File: src/rtl/pe_layer_resolver.sv
// Two-stage layer priority resolver: S1 captures the candidate layers, S2 picks
// the frontmost opaque layer and its runner-up, with a valid/ready handshake and a pixel counter.
module pe_layer_resolver #(
  parameter int LAYERS = 5,
  parameter int PRIO_W = 2,
  parameter int DATA_W = 15,
  parameter int CNT_W  = 8,
  parameter int ID_W   = $clog2(LAYERS + 1)
) (
  input  logic                     clk,
  input  logic                     rst_b,
  input  logic                     clear,
  input  logic                     in_valid,
  output logic                     in_ready,
  input  logic [LAYERS*PRIO_W-1:0] in_prio,
  input  logic [LAYERS-1:0]        in_opaque,
  input  logic [LAYERS*DATA_W-1:0] in_data,
  input  logic [DATA_W-1:0]        backdrop,
  output logic                     out_valid,
  input  logic                     out_ready,
  output logic [ID_W-1:0]          top_id,
  output logic [DATA_W-1:0]        top_data,
  output logic [ID_W-1:0]          second_id,
  output logic [DATA_W-1:0]        second_data,
  output logic [CNT_W-1:0]         pix_count
);

  logic                     s1_valid_q, s1_valid_d;
  logic [LAYERS*PRIO_W-1:0] s1_prio_q, s1_prio_d;
  logic [LAYERS-1:0]        s1_opaque_q, s1_opaque_d;
  logic [LAYERS*DATA_W-1:0] s1_data_q, s1_data_d;
  logic [DATA_W-1:0]        s1_backdrop_q, s1_backdrop_d;

  logic                     out_valid_q, out_valid_d;
  logic [ID_W-1:0]          top_id_q, top_id_d, second_id_q, second_id_d;
  logic [DATA_W-1:0]        top_data_q, top_data_d, second_data_q, second_data_d;
  logic [CNT_W-1:0]         pix_count_q, pix_count_d;

  logic s1_en, s2_en;

  logic [PRIO_W-1:0] prio_arr [LAYERS];
  logic [DATA_W-1:0] data_arr [LAYERS];

  genvar gi;
  generate
    for (gi = 0; gi < LAYERS; gi++) begin : g_unpack
      assign prio_arr[gi] = s1_prio_q[gi*PRIO_W +: PRIO_W];
      assign data_arr[gi] = s1_data_q[gi*DATA_W +: DATA_W];
    end
  endgenerate

  assign s2_en    = !out_valid_q || out_ready;
  assign s1_en    = !s1_valid_q || s2_en;
  assign in_ready = s1_en;

  // Linear scan in ascending index: a strict '<' on priority lets the lower index win ties.
  logic              t_found, s_found;
  logic [ID_W-1:0]   t_idx, s_idx;
  logic [PRIO_W-1:0] t_prio, s_prio;
  logic [DATA_W-1:0] t_data, s_data;

  always_comb begin
    t_found = 1'b0;
    t_idx   = ID_W'(LAYERS);
    t_prio  = '0;
    t_data  = s1_backdrop_q;
    s_found = 1'b0;
    s_idx   = ID_W'(LAYERS);
    s_prio  = '0;
    s_data  = s1_backdrop_q;
    for (int i = 0; i < LAYERS; i++) begin
      if (s1_opaque_q[i]) begin
        if (!t_found || prio_arr[i] < t_prio) begin
          s_found = t_found;
          s_idx   = t_idx;
          s_prio  = t_prio;
          s_data  = t_data;
          t_found = 1'b1;
          t_idx   = ID_W'(i);
          t_prio  = prio_arr[i];
          t_data  = data_arr[i];
        end else if (!s_found || prio_arr[i] < s_prio) begin
          s_found = 1'b1;
          s_idx   = ID_W'(i);
          s_prio  = prio_arr[i];
          s_data  = data_arr[i];
        end
      end
    end
  end

  always_comb begin
    s1_valid_d    = s1_valid_q;
    s1_prio_d     = s1_prio_q;
    s1_opaque_d   = s1_opaque_q;
    s1_data_d     = s1_data_q;
    s1_backdrop_d = s1_backdrop_q;
    out_valid_d   = out_valid_q;
    top_id_d      = top_id_q;
    top_data_d    = top_data_q;
    second_id_d   = second_id_q;
    second_data_d = second_data_q;
    pix_count_d   = pix_count_q;
    if (clear) begin
      s1_valid_d  = 1'b0;
      out_valid_d = 1'b0;
      pix_count_d = '0;
    end else begin
      if (s1_en) begin
        s1_valid_d = in_valid;
        if (in_valid) begin
          s1_prio_d     = in_prio;
          s1_opaque_d   = in_opaque;
          s1_data_d     = in_data;
          s1_backdrop_d = backdrop;
        end
      end
      if (s2_en) begin
        out_valid_d = s1_valid_q;
        if (s1_valid_q) begin
          top_id_d      = t_idx;
          top_data_d    = t_data;
          second_id_d   = s_idx;
          second_data_d = s_data;
        end
      end
      if (out_valid_q && out_ready) pix_count_d = pix_count_q + CNT_W'(1);
    end
  end

  always_ff @(posedge clk or negedge rst_b) begin
    if (!rst_b) begin
      s1_valid_q    <= 1'b0;
      s1_prio_q     <= '0;
      s1_opaque_q   <= '0;
      s1_data_q     <= '0;
      s1_backdrop_q <= '0;
      out_valid_q   <= 1'b0;
      top_id_q      <= '0;
      top_data_q    <= '0;
      second_id_q   <= '0;
      second_data_q <= '0;
      pix_count_q   <= '0;
    end else begin
      s1_valid_q    <= s1_valid_d;
      s1_prio_q     <= s1_prio_d;
      s1_opaque_q   <= s1_opaque_d;
      s1_data_q     <= s1_data_d;
      s1_backdrop_q <= s1_backdrop_d;
      out_valid_q   <= out_valid_d;
      top_id_q      <= top_id_d;
      top_data_q    <= top_data_d;
      second_id_q   <= second_id_d;
      second_data_q <= second_data_d;
      pix_count_q   <= pix_count_d;
    end
  end

  assign out_valid   = out_valid_q;
  assign top_id      = top_id_q;
  assign top_data    = top_data_q;
  assign second_id   = second_id_q;
  assign second_data = second_data_q;
  assign pix_count   = pix_count_q;

endmodule

File: config.mk
export PLATFORM = asap7
export DESIGN_NAME = pe_layer_resolver
export DESIGN_NICKNAME = d
export VERILOG_FILES = /design/src/rtl/pe_layer_resolver.sv
export SDC_FILE = /design/constraint.sdc
export NUM_CORES = 1
export LEC_CHECK = 0
export BUFFER_PORTS_ARGS = -buffer_cell BUFx2_ASAP7_75t_R
export CELL_PAD_IN_SITES_DETAIL_PLACEMENT = 0
export CELL_PAD_IN_SITES_GLOBAL_PLACEMENT = 1
export CORE_MARGIN = 0.75
export CORE_UTILIZATION = 51
export CORNER = BC
export DETAILED_ROUTE_END_ITERATION = 10
export HOLD_SLACK_MARGIN = 6.0
export PLACE_DENSITY = 0.95
export REMOVE_ABC_BUFFERS = 1
export SLEW_MARGIN = 25
export SYNTH_ARGS = -nofsm -noshare
export SYNTH_HDL_FRONTEND = slang
export SYNTH_SLANG_ARGS = --single-unit
File: constraint.sdc
# times in ps, capacitances in fF
create_clock -name clk -period 700 [get_ports clk]
set_input_delay 35 -clock clk [delete_from_list [all_inputs] [get_ports clk]]
set_output_delay 35 -clock clk [all_outputs]
set_load 1 [all_outputs]
==> flow_summary.ini <==
[routing]
routedWlPerCell_um = 1.919
vias_per_cell = 6.965
via_count = 11480
wl_um = 3162
postRouteAntennaNets = 0
dr.pass1.iters = 4
drt_iter0_markers = 365
drc = 0

[synthesis]
synth_seq_area_share_pct = 40.87
ys_types = 48
syn_inst = 998
synth_area_leaders = DFFASRHQNx1 41%, AO21x1 11%, NOR2x1 8.9%, BUFx2 3.3%, AO221x1 3.2%
avgSynthCellArea_um2 = 0.1403
syn-cell-area_um2 = 140.0
synth_warnings = 1
synth_ff_type = DFFASRHQNx1
synth_top_area_cell = DFFASRHQNx1
synthArstFlopShare_pct = 100.0
ys_ff_latch = 151
synth_common_cells = 182 x AO21x1, 151 x DFFASRHQNx1, 142 x NOR2x1
synth_top_area_share_pct = 40.87
yosysMostFrequentCell = AO21x1

[pwr]
peakVddDrop_uv = 3086
power_density_nw_per_um2 = 7287
leakage_nw = 85.99

[cts]
cts_resized = 0
clk_pin_slew_worst_paths_ps = 14
cts_buffers = 17
root_buffer = BUFx4
clockBufferDepth = 2
insertion_delay_ps = 63
cts_tree = built
cts_max_level = 4
clkSinkCount = 151

[timing]
fin_setup_tns_ps = 0
rsz0062_at_grt = no
fin_crit_ps = 515.8
finalClockSkew_ps = 4.198
period_share_pct = 73.69
hold_viol_final = 0
setup_viol = 0
tightest_slew_ps = 212.1
holdWs_ps = 8.260
maxSlewViolCount = 0
fmax_mhz = 1939
relSlewSlack_pct = 33.71

[final_layout]
fin_nets = 1623
drive_gt1_share_pct = 42.92
n_antenna_cell = 0
synthToLayoutAreaGrowth_pct = 28.41

[die]
design.die.area_um2 = 326.5
die_y_um = 18.07
rows = 61
io_pins = 156
core_um2 = 272.2
die_width_um = 18.07
initial_core_util_pct = 51.46

[global_route]
grt_pass1_wl_um = 5077
grt_max_degree = 98
grt_usage_pct = 11.90
grt_pass1_vias = 10620
overflow = 0

[placement]
portBuffers = 155
place_congestion = 0.5690
place_hpwl_um = 2081

[run_status]
outcome = finished, final reports clean

[flow_run]
cap_violations = 0

[critical_path]
cp-end-kind = flop
cp_data_arrival_time_ps = 563
startpoint_type = flop
crit_type = reg -> reg
cp.required_ps = 747
crit_fanout = 63

[worst_hold_path]
hold_class = in -> reg
-- cell type report --
class                           instances  area [µm²]
Clock buffer                           24       4.564
Clock inverter                          8      0.7144
Fill cell                            1393       92.32
Inverter                               64       2.931
Multi-Input combinational cell        696       72.14
Sequential cell                       151       57.24
Tap cell                              122       3.558
Tie cell                              151       6.605
Timing Repair Buffer                  432       32.08
-- path summary, 6_finish.rpt --
kind	startpoint	end	slack, ps	cells past startpoint
worst min register to register	top_id[0]$_DFFE_PN0P_	top_id[0]$_DFFE_PN0P_	39	1
max in group asynchronous	rst_b	pix_count[7]$_DFFE_PN0P_	570	6
worst max-delay path	s1_opaque_q[0]$_DFFE_PN0P_	second_data[14]$_DFFE_PN0P_	184	9
worst min-delay path	in_data[71]	s1_data_q[71]$_DFFE_PN0P_	8	4
worst max register to register	s1_opaque_q[0]$_DFFE_PN0P_	second_data[14]$_DFFE_PN0P_	184	9
min in group asynchronous	rst_b	s1_data_q[28]$_DFFE_PN0P_	16	4
-- power breakdown --
part	internal, mW	switching [mW]
Combinational	0.299	0.270
Sequential	0.356	0.0636
Clock	0.187	0.135
Total	0.841	0.469
-- cell usage in the layout, fill, tap and decap left out, types with 17 or more instances in the layout --
cell         count
AO21x2          17
NOR2x1         142
OA22x2          29
AND2x2          44
OA21x2          30
OA211x2         37
TIEHIx1        151
OAI21x1         24
AO21x1         182
AO221x1         31
DFFASRHQNx1    151
BUFx2          426
INVx1           61
AND3x1          22
OR3x1           24
NAND2x1         37
-- worst max-delay path, cell delays in order, from the launching register on --
cell and delay [ps]:
DFFASRHQNx1 111, INVx4 35, AOI22x1 31, AO221x1 30, AO32x2 27, OA21x2 39, OA211x2 31, OA31x2 91
AO221x1 50, OA22x2 17
-- timing repair --
action,4_1_cts,5_1_grt
hold buffers,261,9
setup buffers,0,0
hold endpoints to repair,162,11
-- flip-flops by register name, summed over array words and instances, names as in the netlist --
register / cells
out_valid: 1
pix_count: 8
s1_backdrop_q: 15
s1_data_q: 75
s1_opaque_q: 5
s1_prio_q: 10
s1_valid_q: 1
second_data: 15
second_id: 3
top_data: 15
top_id: 3
-- cell families after synthesis --
family          share of synthesized area (%)
compound gates                          32.92
xor+xnor                               0.4685
fa+ha+maj                             0.09370
buf+inv                                 7.663
flops                                   40.87
other cells                           0.03123
simple gates                            17.95
-- routing by layer --
metal  up-vias  GRT usage [%]  routed length (µm)
M4         107          2.332                 286
M5           2          2.845                  77
M3         760          24.66                1627
M7           -              0                   0
M6           0              0                   0
M2        6222          28.42                1172
M1        4387              -                   -
-- through the flow --
step	setup WS (ps)	utilization, %	cells	power (mW)	instance area [µm²]
finish	184.2	66.08	1648	1.310	179.8
global route	175.5	66.08	1648	1.351	179.8
CTS	199.7	65.61	1636	1.307	178.6
detailed placement	204.5	56.68	1343	0.9469	154.3
global placement	209.5	56.68	1343	0.9419	154.3
floorplan	55.59	-	1062	0.8466	138.8
Power figures use the tool's default switching activity.
